File: src/rtl/rv32i_wb_stage.sv
// rtl/rv32i_wb_stage.sv - registered RV32I/RV64I writeback stage with load wait, formatting and retire count
module rv32i_wb_stage #(
    parameter int XLEN    = 32,
    parameter int REG_W   = 5,
    parameter int TIMEOUT = 16,
    parameter int CNT_W   = 32
) (
    input  logic             clk,
    input  logic             reset,
    input  logic             valid_in,
    output logic             ready_out,
    input  logic [XLEN-1:0]  pc_in,
    input  logic [31:0]      iw_in,
    input  logic [XLEN-1:0]  alu_in,
    input  logic             wb_en_in,
    input  logic [REG_W-1:0] wb_reg_in,
    input  logic             is_load_in,
    input  logic             mem_rvalid,
    input  logic [XLEN-1:0]  mem_rdata,
    output logic             wb_en_out,
    output logic [REG_W-1:0] wb_reg_out,
    output logic [XLEN-1:0]  wb_data,
    output logic [XLEN-1:0]  wb_pc_out,
    output logic             df_wb_enable,
    output logic [REG_W-1:0] df_wb_reg,
    output logic [XLEN-1:0]  df_wb_data,
    output logic             retire,
    output logic [CNT_W-1:0] retire_count,
    output logic             load_timeout_err
);
    localparam int OFF_W = (XLEN == 64) ? 3 : 2;
    localparam int TO_W  = $clog2(TIMEOUT + 1);

    typedef enum logic {IDLE, LOAD_WAIT} state_t;

    state_t             state_q, state_d;
    logic [TO_W-1:0]    to_cnt_q, to_cnt_d;
    logic [XLEN-1:0]    ld_pc_q, ld_pc_d;
    logic [REG_W-1:0]   ld_reg_q, ld_reg_d;
    logic               ld_en_q, ld_en_d;
    logic [2:0]         ld_f3_q, ld_f3_d;
    logic [OFF_W-1:0]   ld_off_q, ld_off_d;
    logic               wb_en_q, wb_en_d;
    logic [REG_W-1:0]   wb_reg_q, wb_reg_d;
    logic [XLEN-1:0]    wb_data_q, wb_data_d;
    logic [XLEN-1:0]    wb_pc_q, wb_pc_d;
    logic               retire_q, retire_d;
    logic [CNT_W-1:0]   cnt_q, cnt_d;
    logic               err_q, err_d;

    logic [OFF_W-1:0]   hoff, woff;
    logic [XLEN-1:0]    byte_sh, half_sh, word_sh, ld_fmt;

    // Wider accesses ignore the low offset bits, so misaligned loads just drop them.
    assign hoff    = ld_off_q & ~OFF_W'(1);
    assign woff    = ld_off_q & ~OFF_W'(3);
    assign byte_sh = mem_rdata >> {ld_off_q, 3'b000};
    assign half_sh = mem_rdata >> {hoff, 3'b000};
    assign word_sh = mem_rdata >> {woff, 3'b000};

    always_comb begin
        ld_fmt = mem_rdata;
        case (ld_f3_q)
            3'b000: ld_fmt = XLEN'($signed(byte_sh[7:0]));
            3'b100: ld_fmt = XLEN'(byte_sh[7:0]);
            3'b001: ld_fmt = XLEN'($signed(half_sh[15:0]));
            3'b101: ld_fmt = XLEN'(half_sh[15:0]);
            3'b010: ld_fmt = XLEN'($signed(word_sh[31:0]));
            3'b110: ld_fmt = (XLEN == 64) ? XLEN'(word_sh[31:0]) : mem_rdata;
            default: ld_fmt = mem_rdata;
        endcase
    end

    always_comb begin
        state_d   = state_q;
        to_cnt_d  = to_cnt_q;
        ld_pc_d   = ld_pc_q;
        ld_reg_d  = ld_reg_q;
        ld_en_d   = ld_en_q;
        ld_f3_d   = ld_f3_q;
        ld_off_d  = ld_off_q;
        wb_en_d   = 1'b0;
        wb_reg_d  = wb_reg_q;
        wb_data_d = wb_data_q;
        wb_pc_d   = wb_pc_q;
        retire_d  = 1'b0;
        err_d     = err_q;
        case (state_q)
            IDLE: begin
                if (valid_in) begin
                    if (is_load_in) begin
                        state_d  = LOAD_WAIT;
                        to_cnt_d = '0;
                        ld_pc_d  = pc_in;
                        ld_reg_d = wb_reg_in;
                        ld_en_d  = wb_en_in & (wb_reg_in != '0);
                        ld_f3_d  = iw_in[14:12];
                        ld_off_d = alu_in[OFF_W-1:0];
                    end else begin
                        wb_en_d   = wb_en_in & (wb_reg_in != '0);
                        wb_reg_d  = wb_reg_in;
                        wb_data_d = alu_in;
                        wb_pc_d   = pc_in;
                        retire_d  = 1'b1;
                    end
                end
            end
            LOAD_WAIT: begin
                if (mem_rvalid) begin
                    state_d   = IDLE;
                    wb_en_d   = ld_en_q;
                    wb_reg_d  = ld_reg_q;
                    wb_data_d = ld_fmt;
                    wb_pc_d   = ld_pc_q;
                    retire_d  = 1'b1;
                end else begin
                    to_cnt_d = to_cnt_q + TO_W'(1);
                    if (to_cnt_d == TO_W'(TIMEOUT)) begin
                        state_d = IDLE;
                        err_d   = 1'b1;
                    end
                end
            end
            default: state_d = IDLE;
        endcase
        cnt_d = retire_d ? cnt_q + CNT_W'(1) : cnt_q;
    end

    always_ff @(posedge clk or negedge reset) begin
        if (!reset) begin
            state_q   <= IDLE;
            to_cnt_q  <= '0;
            ld_pc_q   <= '0;
            ld_reg_q  <= '0;
            ld_en_q   <= 1'b0;
            ld_f3_q   <= '0;
            ld_off_q  <= '0;
            wb_en_q   <= 1'b0;
            wb_reg_q  <= '0;
            wb_data_q <= '0;
            wb_pc_q   <= '0;
            retire_q  <= 1'b0;
            cnt_q     <= '0;
            err_q     <= 1'b0;
        end else begin
            state_q   <= state_d;
            to_cnt_q  <= to_cnt_d;
            ld_pc_q   <= ld_pc_d;
            ld_reg_q  <= ld_reg_d;
            ld_en_q   <= ld_en_d;
            ld_f3_q   <= ld_f3_d;
            ld_off_q  <= ld_off_d;
            wb_en_q   <= wb_en_d;
            wb_reg_q  <= wb_reg_d;
            wb_data_q <= wb_data_d;
            wb_pc_q   <= wb_pc_d;
            retire_q  <= retire_d;
            cnt_q     <= cnt_d;
            err_q     <= err_d;
        end
    end

    assign ready_out        = (state_q == IDLE);
    assign wb_en_out        = wb_en_q;
    assign wb_reg_out       = wb_reg_q;
    assign wb_data          = wb_data_q;
    assign wb_pc_out        = wb_pc_q;
    assign df_wb_enable     = wb_en_q;
    assign df_wb_reg        = wb_reg_q;
    assign df_wb_data       = wb_data_q;
    assign retire           = retire_q;
    assign retire_count     = cnt_q;
    assign load_timeout_err = err_q;
endmodule

File: config.mk
export PLATFORM = ihp-sg13g2
export DESIGN_NAME = rv32i_wb_stage
export DESIGN_NICKNAME = d
export VERILOG_FILES = /design/src/rtl/rv32i_wb_stage.sv
export SDC_FILE = /design/constraint.sdc
export NUM_CORES = 1
export LEC_CHECK = 0
export ABC_CLOCK_PERIOD_IN_PS = 1600
export BUFFER_PORTS_ARGS = -buffer_cell sg13g2_buf_2
export CAP_MARGIN = 20
export CORE_MARGIN = 22
export CORE_UTILIZATION = 51
export CTS_CLUSTER_SIZE = 4
export DETAILED_ROUTE_END_ITERATION = 8
export GPL_TIMING_DRIVEN = 0
export PLACE_DENSITY = 0.82
export RECOVER_POWER = 50
export SETUP_SLACK_MARGIN = 0.15
export SLEW_MARGIN = 20
export SYNTH_ARGS = -nofsm -noshare
export SYNTH_HDL_FRONTEND = slang
export SYNTH_SLANG_ARGS = --single-unit
File: constraint.sdc
create_clock -name clk -period 1.6 [get_ports clk]
set_clock_uncertainty 0.1 [all_clocks]
set_input_delay 0.08 -clock clk [delete_from_list [all_inputs] [get_ports clk]]
set_output_delay 0.08 -clock clk [all_outputs]
set_load 0.05 [all_outputs]
File: ihp-sg13g2_excerpts/config.mk
# Excerpt of ihp-sg13g2/config.mk
# The design's config.mk overrides what is set with ?=.
export DONT_USE_CELLS += \
sg13g2_lgcp_1 \
sg13g2_sighold \
sg13g2_slgcp_1 \
sg13g2_dfrbp_2
export IO_PLACER_V ?= Metal2
export IO_PLACER_H ?= Metal3
export CORE_MARGIN ?= 17.5
export PLACE_DENSITY ?= 0.65
export MIN_ROUTING_LAYER    ?= Metal2
export MAX_ROUTING_LAYER    ?= Metal5
File: ihp-sg13g2_excerpts/tech.lef
# Excerpt of ihp-sg13g2/lef/sg13g2_tech.lef
LAYER Metal2
  TYPE ROUTING ;
  DIRECTION VERTICAL ;
  PITCH 0.48 ;
  WIDTH 0.20 ;
END Metal2
LAYER Metal3
  TYPE ROUTING ;
  DIRECTION HORIZONTAL ;
  PITCH 0.42 ;
  WIDTH 0.20 ;
END Metal3
LAYER Metal4
  TYPE ROUTING ;
  DIRECTION VERTICAL ;
  PITCH 0.48 ;
  WIDTH 0.20 ;
END Metal4
LAYER Metal5
  TYPE ROUTING ;
  DIRECTION HORIZONTAL ;
  PITCH 0.42 ;
  WIDTH 0.20 ;
END Metal5
# Excerpt of ihp-sg13g2/lef/sg13g2_stdcell.lef
SITE CoreSite
  CLASS CORE ;
  SIZE 0.48 BY 3.78 ;
END CoreSite
File: ihp-sg13g2_excerpts/setRC.tcl
# Excerpt of ihp-sg13g2/setRC.tcl
# Resistance in kohm and capacitance in pF, per um of wire. Final timing uses extracted values instead.
set_layer_rc -layer Metal2 -resistance 2.53519E-03 -capacitance 1.69121E-04
set_layer_rc -layer Metal3 -resistance 1.54329E-03 -capacitance 1.82832E-04
set_layer_rc -layer Metal4 -resistance 6.31424E-04 -capacitance 1.66454E-04
set_layer_rc -layer Metal5 -resistance 6.84051E-04 -capacitance 8.57431E-05
set_wire_rc -signal -resistance 2.07259E-03 -capacitance 1.73072E-04
set_wire_rc -clock -resistance 2.48603E-03 -capacitance 1.44812E-04
File: ihp-sg13g2_excerpts/cells.lib
/* Parts of the Liberty data used for synthesis and timing (excerpt, values as in the source). It
   holds, for a selection of cell families, the type with the most total area after synthesis of run
   1. Some cells of the worst setup path after synthesis of run 1 are included. Delay tables are
   given for some arcs of that path. The other tables are samples, cut to their first index points.
   Everything else is left out. */
/* ihp-sg13g2/lib/sg13g2_stdcell_typ_1p20V_25C.lib */
library (sg13g2_stdcell_typ_1p20V_25C) {
  delay_model : table_lookup;
  capacitive_load_unit (1,pf);
  leakage_power_unit : "1pW";
  time_unit : "1ns";
  voltage_unit : "1V";
  input_threshold_pct_fall : 50;
  input_threshold_pct_rise : 50;
  nom_temperature : 25;
  nom_voltage : 1.2;
  output_threshold_pct_fall : 50;
  output_threshold_pct_rise : 50;
  slew_lower_threshold_pct_fall : 20;
  slew_lower_threshold_pct_rise : 20;
  slew_upper_threshold_pct_fall : 80;
  slew_upper_threshold_pct_rise : 80;
  operating_conditions (sg13g2_stdcell_typ_1p20V_25C) {
    process : 1;
    temperature : 25;
    voltage : 1.2;
  }
  lu_table_template (TIMING_DELAY_7x7ds1) {
    variable_1 : input_net_transition;
    variable_2 : total_output_net_capacitance;
  }
  power_lut_template (passive_POWER_7x1ds1) {
    variable_1 : input_transition_time;
  }
  cell (sg13g2_buf_1) {
    area : 7.2576;
    cell_leakage_power : 110.317;
    pin (X) {
      direction : "output";
      function : "A";
      max_capacitance : 0.3;
    }
    pin (A) {
      direction : "input";
      capacitance : 0.00226339;
      rise_capacitance : 0.00229273;
      fall_capacitance : 0.00223405;
    }
  }
  cell (sg13g2_dfrbpq_1) {
    area : 48.9888;
    cell_leakage_power : 510.516;
    pin (Q) {
      direction : "output";
      function : "IQ";
      max_capacitance : 0.3;
      timing () {
        related_pin : "CLK";
        timing_sense : non_unate;
        timing_type : rising_edge;
        cell_rise (TIMING_DELAY_7x7ds1) {
          index_1 ("0.0186, 0.0966, 0.174, 0.3294, 0.6408, 1.263, 2.5074");
          index_2 ("0.001, 0.0234, 0.039, 0.0648, 0.108, 0.18, 0.3");
          values ( \
            "0.156312, 0.221556, 0.264872, 0.336742, 0.456284, 0.655461, 0.98727", \
            "0.193883, 0.259702, 0.303134, 0.374646, 0.494267, 0.693571, 1.02603", \
            "0.219552, 0.28525, 0.328671, 0.400172, 0.519756, 0.718981, 1.05283", \
            "0.258003, 0.323679, 0.367198, 0.438686, 0.558207, 0.75734, 1.0894", \
            "0.313349, 0.378983, 0.422406, 0.494019, 0.613563, 0.812697, 1.14462", \
            "0.389671, 0.455303, 0.498808, 0.570266, 0.689911, 0.889149, 1.22102", \
            "0.492522, 0.55849, 0.601935, 0.673454, 0.793027, 0.992345, 1.32417" \
          );
        }
      }
    }
    pin (CLK) {
      direction : "input";
      capacitance : 0.00276968;
      rise_capacitance : 0.00296935;
      fall_capacitance : 0.00253673;
      internal_power () {
        rise_power (passive_POWER_7x1ds1) {
          index_1 ("0.0186, 0.0966");
          values ( \
            "0.0110468, 0.0106605" \
          );
        }
      }
    }
    pin (D) {
      direction : "input";
      capacitance : 0.00141962;
      rise_capacitance : 0.00140953;
      fall_capacitance : 0.00142972;
    }
    pin (RESET_B) {
      direction : "input";
      capacitance : 0.00508666;
      rise_capacitance : 0.00509659;
      fall_capacitance : 0.00507838;
    }
    ff (IQ,IQN) {
      clear : "RESET_B'";
      clocked_on : "CLK";
      next_state : "D";
    }
  }
  cell (sg13g2_mux2_1) {
    area : 18.144;
    cell_leakage_power : 246.339;
    pin (X) {
      direction : "output";
      function : "(!S*A0)+(S*A1)";
      max_capacitance : 0.3;
    }
    pin (A0) {
      direction : "input";
      capacitance : 0.00278055;
      rise_capacitance : 0.00282301;
      fall_capacitance : 0.00273808;
    }
    pin (A1) {
      direction : "input";
      capacitance : 0.00288461;
      rise_capacitance : 0.0029269;
      fall_capacitance : 0.00284232;
    }
    pin (S) {
      direction : "input";
      capacitance : 0.00505031;
      rise_capacitance : 0.00509659;
      fall_capacitance : 0.00500403;
    }
  }
  cell (sg13g2_nand2_1) {
    area : 7.2576;
    cell_leakage_power : 81.2456;
    pin (Y) {
      direction : "output";
      function : "!(A*B)";
      max_capacitance : 0.3;
    }
    pin (A) {
      direction : "input";
      capacitance : 0.00288593;
      rise_capacitance : 0.00292764;
      fall_capacitance : 0.00284422;
    }
    pin (B) {
      direction : "input";
      capacitance : 0.00297812;
      rise_capacitance : 0.00309603;
      fall_capacitance : 0.0028602;
    }
  }
  cell (sg13g2_nand4_1) {
    area : 10.8864;
    pin (Y) {
      direction : "output";
      function : "!(A*B*C*D)";
      max_capacitance : 0.3;
      timing () {
        related_pin : "D";
        timing_sense : negative_unate;
        timing_type : combinational;
        cell_fall (TIMING_DELAY_7x7ds1) {
          index_1 ("0.0186, 0.0966, 0.174, 0.3294, 0.6408, 1.263, 2.5074");
          index_2 ("0.001, 0.0234, 0.039, 0.0648, 0.108, 0.18, 0.3");
          values ( \
            "0.0829563, 0.26089, 0.383439, 0.585524, 0.924268, 1.4886, 2.429", \
            "0.108794, 0.289985, 0.412895, 0.615797, 0.954387, 1.51909, 2.45905", \
            "0.1265, 0.313436, 0.436884, 0.639755, 0.978807, 1.54337, 2.48389", \
            "0.15249, 0.354015, 0.480567, 0.684932, 1.02435, 1.58912, 2.53059", \
            "0.187634, 0.422377, 0.557601, 0.77073, 1.11463, 1.68012, 2.62139", \
            "0.228723, 0.531543, 0.685669, 0.918641, 1.28188, 1.86062, 2.80524", \
            "0.284925, 0.693449, 0.885356, 1.15815, 1.56272, 2.18255, 3.1595" \
          );
        }
      }
    }
    pin (A) {
      direction : "input";
      capacitance : 0.00287103;
      rise_capacitance : 0.00290247;
      fall_capacitance : 0.00283958;
    }
    pin (B) {
      direction : "input";
      capacitance : 0.00301034;
      rise_capacitance : 0.00310698;
      fall_capacitance : 0.00291369;
    }
    pin (C) {
      direction : "input";
      capacitance : 0.00302907;
      rise_capacitance : 0.00313842;
      fall_capacitance : 0.00291972;
    }
    pin (D) {
      direction : "input";
      capacitance : 0.00299934;
      rise_capacitance : 0.00312127;
      fall_capacitance : 0.00287742;
    }
  }
  cell (sg13g2_nor4_2) {
    area : 21.7728;
    pin (Y) {
      direction : "output";
      function : "!(A+B+C+D)";
      max_capacitance : 0.6;
      timing () {
        related_pin : "A";
        timing_sense : negative_unate;
        timing_type : combinational;
        cell_rise (TIMING_DELAY_7x7ds1) {
          index_1 ("0.0186, 0.0966, 0.174, 0.3294, 0.6408, 1.263, 2.5074");
          index_2 ("0.001, 0.0468, 0.078, 0.1296, 0.216, 0.36, 0.6");
          values ( \
            "0.111204, 0.386114, 0.570494, 0.875226, 1.38517, 2.23498, 3.65122", \
            "0.13666, 0.41212, 0.597162, 0.9026, 1.41326, 2.26325, 3.67965", \
            "0.153314, 0.431654, 0.616906, 0.92241, 1.43355, 2.28362, 3.69974", \
            "0.175937, 0.465974, 0.651832, 0.95763, 1.47227, 2.31937, 3.73643", \
            "0.202236, 0.523651, 0.715443, 1.02435, 1.53574, 2.3867, 3.80406", \
            "0.226634, 0.61119, 0.819002, 1.14323, 1.66535, 2.51877, 3.93516", \
            "0.251214, 0.738489, 0.981652, 1.3404, 1.89618, 2.77534, 4.20275" \
          );
        }
      }
    }
    pin (A) {
      direction : "input";
      capacitance : 0.00575888;
      rise_capacitance : 0.00569235;
      fall_capacitance : 0.0058254;
    }
    pin (B) {
      direction : "input";
      capacitance : 0.00571716;
      rise_capacitance : 0.00569981;
      fall_capacitance : 0.0057345;
    }
    pin (C) {
      direction : "input";
      capacitance : 0.00567206;
      rise_capacitance : 0.00570015;
      fall_capacitance : 0.00564397;
    }
    pin (D) {
      direction : "input";
      capacitance : 0.00553397;
      rise_capacitance : 0.00571868;
      fall_capacitance : 0.00534926;
    }
  }
  cell (sg13g2_o21ai_1) {
    area : 9.072;
    cell_leakage_power : 126.64;
    pin (Y) {
      direction : "output";
      function : "!((A1+A2)*B1)";
      max_capacitance : 0.3;
    }
    pin (A1) {
      direction : "input";
      capacitance : 0.00337155;
      rise_capacitance : 0.00346418;
      fall_capacitance : 0.00327892;
    }
    pin (A2) {
      direction : "input";
      capacitance : 0.0033406;
      rise_capacitance : 0.00352754;
      fall_capacitance : 0.00315366;
    }
    pin (B1) {
      direction : "input";
      capacitance : 0.00320963;
      rise_capacitance : 0.00329962;
      fall_capacitance : 0.00311964;
    }
  }
}
# After elaboration in Yosys (flattened, before gate mapping)
# Index checks and enable logic that the tools add are counted.
# word_totals
reg_bits	153
input_bits	139
output_inout_bits	143
wordCells	66
# classes
addsub	2
n_eq_ne	9
shift	2
n_mux	30
bitwise_logic	3
n_reduce_logical	6
# ops
cell	n
$mux 32	6
$pmux 32 s2	2
$pmux 32 s4	1
$add 32x1->32 const B	1
$shr 32x5->16	1
$shr 32x5->8	1
$mux 5	6
$pmux 5 s2	2
$reduce_and 3->1	4
$mux 1	10
$ne 2x2->1 const B	4
$eq 3x3->1 const B	2
$pmux 1 s2	3
$add 5x1->5 const B	1
$eq 5x5->1 const B	1
$reduce_bool 5->1	1
$eq 3x1->1 const B	1
$logic_not 3->1	1
$ne 2x1->1 const B	1
$not 1->1	2
$and 1x1->1	1

# Depth between registers and ports, before layout
# Gate-level depths: netlist of run 1.
# depth
ltp_word	5
depth_mapped	8
depth_no_buf	6

# Worst setup path after synthesis of run 1
# No wires, ideal clock.
# synth_timing
kind	register to register
start	register cnt_q[6] (netlist: retire_count[6])
end	register cnt_q[29] (netlist: retire_count[29])
setup_ps	130
arrival_ps	1355
required_ps	1370
setup_slack_ps	15
path_stages_with_launch	7
path_buffers	1
synth_period_minus_slack_ps	1585
path_cell_list	dfrbpq_1 -> and2_2 -> nand4_1 -> nor4_2 -> buf_8 -> nand4_1 -> xnor2_1
# synth_between
elab_chain_len	1
# synth_lines
item	line_no	rtl
start: declaration	48	logic [CNT_W-1:0] cnt_q, cnt_d;
start signal: assignment	158	cnt_q <= cnt_d;
$add 32x1->32	126	cnt_d = retire_d ? cnt_q + CNT_W'(1) : cnt_q;
# Every way passes these cells.
# A chain may end at the register's enable or synchronous reset.

# Worst setup path in the final report of run 1
# layout_timing
start	register cnt_q[10] (netlist: retire_count[10])
end	register cnt_q[28] (netlist: retire_count[28])
# The elaborated chain is that of the path after synthesis.

# The excerpt's cells in the synthesized netlist of run 1
# synth_cell_usage
cell	n	total_area_um2
dfrbpq_1	153	7495.3
o21ai_1	86	780.2
nand2_1	105	762.0
mux2_1	41	743.9
buf_1	79	573.4
nand4_1	11	119.8
nor4_2	1	21.8
other types (23)	269	2872.4
total	745	13368.7

# Worst setup path after synthesis of run 1, arc by arc
# No wires, ideal clock.
# synth_launch
kind	register to register
launch_clock_arrival_ns	0.0000
# synth_path_arcs
cell	pins	edges	input_transition_ns	fanout	output_load_pF	cell_delay_ns
dfrbpq_1	CLK to Q	rise to rise	0.0000	4	0.0615	0.3185
and2_2	A to X	rise to rise	0.2558	2	0.0057	0.1728
nand4_1	D to Y	rise to fall	0.0405	3	0.0175	0.2218
nor4_2	A to Y	fall to rise	0.2554	4	0.0181	0.2712
buf_8	A to X	rise to rise	0.2227	10	0.0332	0.1428
nand4_1	D to Y	rise to fall	0.0390	1	0.0051	0.1222
xnor2_1	B to Y	fall to fall	0.0954	1	0.0014	0.1052
# synth_capture
arrival_ns	1.3545
required_ns	1.3700
setup_slack_ns	0.0154

==> results.cfg, run 1 <==
[worst_setup_path]
worst-r2r-setup-slack_ns = 0.08
crit_arrival_ns = 1.64
endpoint = retire_count[28]
cp-end-kind = flip-flop
crit_chain = and4_1 > nand4_1 > nor4_2 > buf_2 > nand4_1 > xnor2_1
r2r_cells = 6
path_depth = 6
critPathMostFrequentCell = nand4_1
path_class = reg -> reg
crit_required_ns = 1.72
cp_slowest_cell = nor4_2
rr_startpoint = retire_count[10]
startpoint = retire_count[10]
r2r_end = retire_count[28]
worstPathBufferInverterCount = 1
crit_fanout = 5
crit_family = simple AND/OR/NAND/NOR gates
start_kind = flip-flop
slowest_delay_ns = 0.25

[power_and_ir_drop]
leakagePower_nw = 562.5
vdd_drop_max_uv = 15530
power_density_nw_per_um2 = 738.2
p_seq_share_pct = 44.9
clockPowerShare_pct = 29.6
p_switching_mw = 4.302
combPwrFrac_pct = 25.5
power.internal_mw = 10.47
p_sw_share_pct = 29.13

[finish]
nFillCells = 973
final_cell_mix = buf_1, buf_2, dfrbpq_1
layout-drive-gt1-share_pct = 24.18
finalInstanceArea_um2 = 20010
final_cells = 1257
nets = 1389
num_antenna_cells = 0
area_growth_pct = 49.67
layout_commonest_cell = buf_1

[yosys]
ys_seq_area_share_pct = 56.07
syn_inst = 745
synthTopCellsByArea = dfrbpq_1, o21ai_1, nand2_1
yosysUniqueCellTypes = 30
synth_top_area_share_pct = 56.07
ys_warn_count = 1
ys_seq_elements = 153
syn-cell-area_um2 = 13370
syn-num-nets = 884
synth_area_leader_cell = dfrbpq_1
avgSynthCellArea_um2 = 17.95

[sta]
fin_crit_ns = 1.524
max_slew_margin_pct = 83.21
tightest_slew_ns = 0.4210
fin_setup_tns_ns = 0
final.period_utilization_pct = 95.22
clock.fmax_ghz = 0.6564
rsz0062_at_grt = yes
setup_violations = 0
hold_viol = 0
drv_fanout = 1
final-max-slew-violation-count = 0
setup_ws_ns = 0.07649

[floorplan]
die_y_um = 205.9
dieWidth_um = 205.9
core_um2 = 25680
io-pin-count = 282
num_rows = 42
start_util_pct = 52.06
floorplan.tapcells = 0
die-area_um2 = 42400

[routing]
via_per_inst = 6.548
initialDrtViolationCount = 772
wl_um = 45450
wl_per_cell_um = 36.16
drcViolationCount = 0
drt_first_pass_iters = 5
antenna_left = 0
vias = 8231

[flow_run]
maxCapViolCount = 0

[cts]
cts_buffer_depth = 3
htreeDepth = 5
clk_pin_slew_worst_paths_ns = 0.03
cts_made_buffers = 49
root_buffer = buf_8
tritoncts = done
cts_sinks = 153
clk_latency_ns = 0.37

[min_path]
min_path_type = in -> reg

[outcome]
status = complete, but fails checks
violations = fanout limit

[global_route]
overflow = 0
grt_pass1_wl_um = 63170
grt_pass1_vias = 7801
grt_antenna_before_repair = 0
grt_max_degree = 17
grt_usage_pct = 13.40

[placed_design]
gp_congestion = 0.6067
dpl_cell_area_um2 = 16160
dp_hpwl_um = 28480
dp.cells = 1065
port_buffers = 251
pre_cts_ws_ns = -0.5112
## cell type report
| type | instances | area (um2) | share of cell area [%] |
|---|---|---|---|
| plain buffers | 89 | 774.7 | 3.872 |
| clock buffers | 51 | 1519 | 7.589 |
| clock inverters | 7 | 38.10 | 0.1904 |
| flip-flops and latches | 153 | 7512 | 37.54 |
| repair buffers | 454 | 4977 | 24.87 |
| inverters | 7 | 45.36 | 0.2267 |
| multi-input cells | 496 | 5146 | 25.71 |
## cell usage after synthesis
cell      number
nor2b_1       17
and2_1        43
and2_2         1
dfrbpq_1     153
inv_1          7
mux2_1        41
and4_1         6
a22oi_1       43
buf_8          3
nor3_2         2
o21ai_1       86
or4_1          1
xnor2_1       27
nor3_1         4
buf_1         79
a21o_1        21
a221oi_1       4
nand3_1       11
xor2_1         6
nor2_1        11
nand2b_1       7
nor2_2         1
nor4_2         1
a21oi_1       41
and3_1         5
nand2_1      105
nand4_1       11
buf_2          6
buf_4          1
or2_1          1
## through the flow
stage	total power [mW]	hold WS (ns)	utilization, %
after floorplan	8.793	0.07557	-
after global placement	9.893	0.1455	60.99
after detailed placement	10.03	0.1571	62.94
after CTS	14.57	0.003664	76.98
after global routing	15.19	0.007777	77.92
final	14.77	0.02601	77.92
## cell families (layout without fill, tap and decap cells)
group | Yosys count | count (layout) | share of synthesized area, %
mux | 41 | 41 | 5.565
compound gates | 195 | 195 | 14.54
flops | 153 | 153 | 56.07
buf+inv | 96 | 608 | 5.619
xor+xnor | 33 | 33 | 3.583
simple gates | 227 | 227 | 14.63
## worst min-delay path by stage
| stage | startpoint | to | cells past startpoint |
|---|---|---|---|
| after floorplan | reset | df_wb_data[0] | 0 |
| after global placement | iw_in[13] | ld_f3_q[1] | 3 |
| after detailed placement | iw_in[13] | ld_f3_q[1] | 3 |
| after CTS | mem_rdata[7] | df_wb_data[7] | 4 |
| after global routing | mem_rdata[7] | df_wb_data[7] | 4 |
| final | mem_rdata[7] | df_wb_data[7] | 4 |
## per-layer routing
metal	track usage, %	part of all wire [%]	wire, um
Metal3	19.31	42	18880
Metal2	35.16	49	22130
Metal5	0	0.31	140
Metal4	1.071	9.5	4299
## timing repair
| item | CTS | global route |
|---|---|---|
| pin swaps | 6 | 17 |
| hold buffers | 108 | 0 |
| setup buffers | 12 | 14 |
| resized for setup | 49 | 55 |
| endpoints found under the hold margin | 120 | 0 |
| endpoints found under the setup margin | 133 | 120 |
## tightest hold or removal path: cells and delay by family
kind	cells	cell delay [ns]
compound gates	3	0.28
buf+inv	1	0.07
## power by group through the flow
stage	clock network [mW]	logic [mW]	registers, mW
after floorplan	0	1.40	7.40
after global placement	0	3.27	6.62
after detailed placement	0	3.41	6.62
after CTS	4.32	3.65	6.59
after global routing	4.54	3.95	6.69
final	4.37	3.77	6.63
(Power assumes the default switching activity.)
==> inputs of run 2 (changes only) <==
--- a/config.mk
+++ b/config.mk
@@ -15,6 +15,7 @@
 export GPL_TIMING_DRIVEN = 0
 export PLACE_DENSITY = 0.82
 export RECOVER_POWER = 50
+export REMOVE_ABC_BUFFERS = 1
 export SETUP_SLACK_MARGIN = 0.15
 export SLEW_MARGIN = 20
 export SYNTH_ARGS = -nofsm -noshare
==> run 2 against run 1 <==
Effect of this change:
- the flow still finishes with violations (fanout limit)
- die area is the same
- sequential cell count did not move
- cell count is 2.9% lower
- routed wire length is 9.4% lower
- maximum frequency up 0.61%
- utilization grew 0.35 points
- hold slack better by 0.15 ns
- design area grew 0.45%
- count of clock-buffer cells in the layout fell by 2
- critical path depth increased by 4
- sequential power barely moved
- setup slack better by 0.0092 ns
- highest routed layer unchanged
==> results.cfg, run 2 (synthesized netlist as in run 1, its figures left out) <==
[outcome]
status = complete, but fails checks
violations = fanout limit

[power_and_ir_drop]
vdd_drop_max_uv = 9488
power_density_nw_per_um2 = 725.6
leakagePower_nw = 559.9

[placed_design]
gp_congestion = 0.5764
dp_hpwl_um = 27330
port_buffers = 252
dpl_cell_area_um2 = 15650

[routing]
antenna_left = 0
highest_layer = Metal5
drcViolationCount = 0
wl_metal4_um = 4042
initialDrtViolationCount = 699
wl_per_cell_um = 33.75
wl_metal2_um = 21080
route.metal3.wl_um = 15990
wl_um = 41180
vias = 7851
via_per_inst = 6.435
drt_first_pass_iters = 4

[finish]
layout-drive-gt1-share_pct = 20.25
num_antenna_cells = 0
final_cell_mix = buf_1, dfrbpq_1, buf_2
nets = 1354
layout_commonest_cell = buf_1
area_growth_pct = 50.35
finalInstanceArea_um2 = 20100

[global_route]
grt_usage_pct = 12.34
overflow = 0
grt_max_degree = 17
grt_pass1_vias = 7619
grt_antenna_before_repair = 0
grt_pass1_wl_um = 58810

[floorplan]
die_y_um = 205.9
num_rows = 42
die-area_um2 = 42400
core_um2 = 25680
floorplan.tapcells = 0
dieWidth_um = 205.9
start_util_pct = 52.06
io-pin-count = 282

[worst_setup_path]
cp-end-kind = flip-flop
path_class = reg -> reg
crit_arrival_ns = 1.66
start_kind = flip-flop
crit_required_ns = 1.75
crit_fanout = 4

[cts]
tritoncts = done
clk_latency_ns = 0.37
root_buffer = buf_8
htreeDepth = 5
cts_sinks = 153
cts_buffer_depth = 3
clk_pin_slew_worst_paths_ns = 0.03
cts_made_buffers = 49

[sta]
drv_fanout = 1
hold-worst-slack_ns = 0.1716
hold_viol = 0
clock.fmax_ghz = 0.6604
setup_violations = 0
final.period_utilization_pct = 94.65
max_slew_margin_pct = 81.65
tightest_slew_ns = 0.4602
final-max-slew-violation-count = 0
fin_crit_ns = 1.514
rsz0062_at_grt = yes
fin_setup_tns_ns = 0

[flow_run]
maxCapViolCount = 0

[min_path]
min_path_type = in -> reg
run 2: changes by cell type in the layout (fill, tap and decap cells not counted), moves of 2 or more:
cell	change
dfrbpq_1	+4
buf_16	+12
inv_8	+2
dlygate4sd3_1	+2
and2_1	-2
and2_2	+2
buf_1	+15
dfrbpq_2	-4
buf_2	-66
run 2: path summary, 6_finish.rpt:
check                            startpoint                to  slack (ns)  cells past startpoint
hold / removal                     pc_in[9]        ld_pc_q[9]        0.17                      3
setup / recovery           retire_count[12]  retire_count[15]        0.09                     10
setup reg to reg           retire_count[12]  retire_count[15]        0.09                     10
max in group asynchronous             reset       ld_pc_q[18]        0.26                      6
hold reg to reg                wb_pc_out[8]      wb_pc_out[8]        0.18                      2
min in group asynchronous             reset     df_wb_data[9]        0.35                      3
run 2: critical path, stage by stage, from the launching register on:
cell	delay, ns
dfrbpq_1	0.22
and4_1	0.18
nand4_1	0.09
buf_2	0.11
buf_1	0.08
buf_1	0.06
buf_1	0.07
nor3_2	0.18
buf_2	0.14
nand2_1	0.07
xnor2_1	0.09
run 2: layout make-up:
class | instances | area (um2)
inverter | 7 | 63.50
multi-input combinational | 496 | 5147
sequential | 153 | 7504
timing repair buffer | 508 | 5844
fill | 988 | 5579
clock inverter | 7 | 38.10
clock buffer | 49 | 1504
run 2: routing by layer:
layer / track usage, % / up-vias
Metal1: - / 3625
Metal2: 33.28 / 3696
Metal3: 17.04 / 524
Metal4: 1.081 / 6
Metal5: 0 / -
run 2: power breakdown:
part	switching [mW]	internal, mW
registers	0.382	6.22
clock network	1.34	2.98
logic	2.44	1.22
run 2: what timing repair did:
item | CTS | global route
setup buffers | 29 | 20
gates resized for setup | 105 | 55
hold buffers | 110 | 0
pin swaps | 9 | 19
hold endpoints to repair | 121 | 0
endpoints found under the setup margin | 146 | 103
run 2: stage by stage:
step | worst slack, ns | instances | utilization [%] | power, mW
floorplan | -4.285 | 656 | - | 8.689
global placement | -7.888 | 908 | 58.19 | 9.808
CTS | 0.1169 | 1200 | 77.14 | 14.53
detailed placement | -1.339 | 1005 | 60.93 | 9.880
finish | 0.08567 | 1220 | 78.27 | 14.59
global route | 0.006390 | 1220 | 78.27 | 15.03
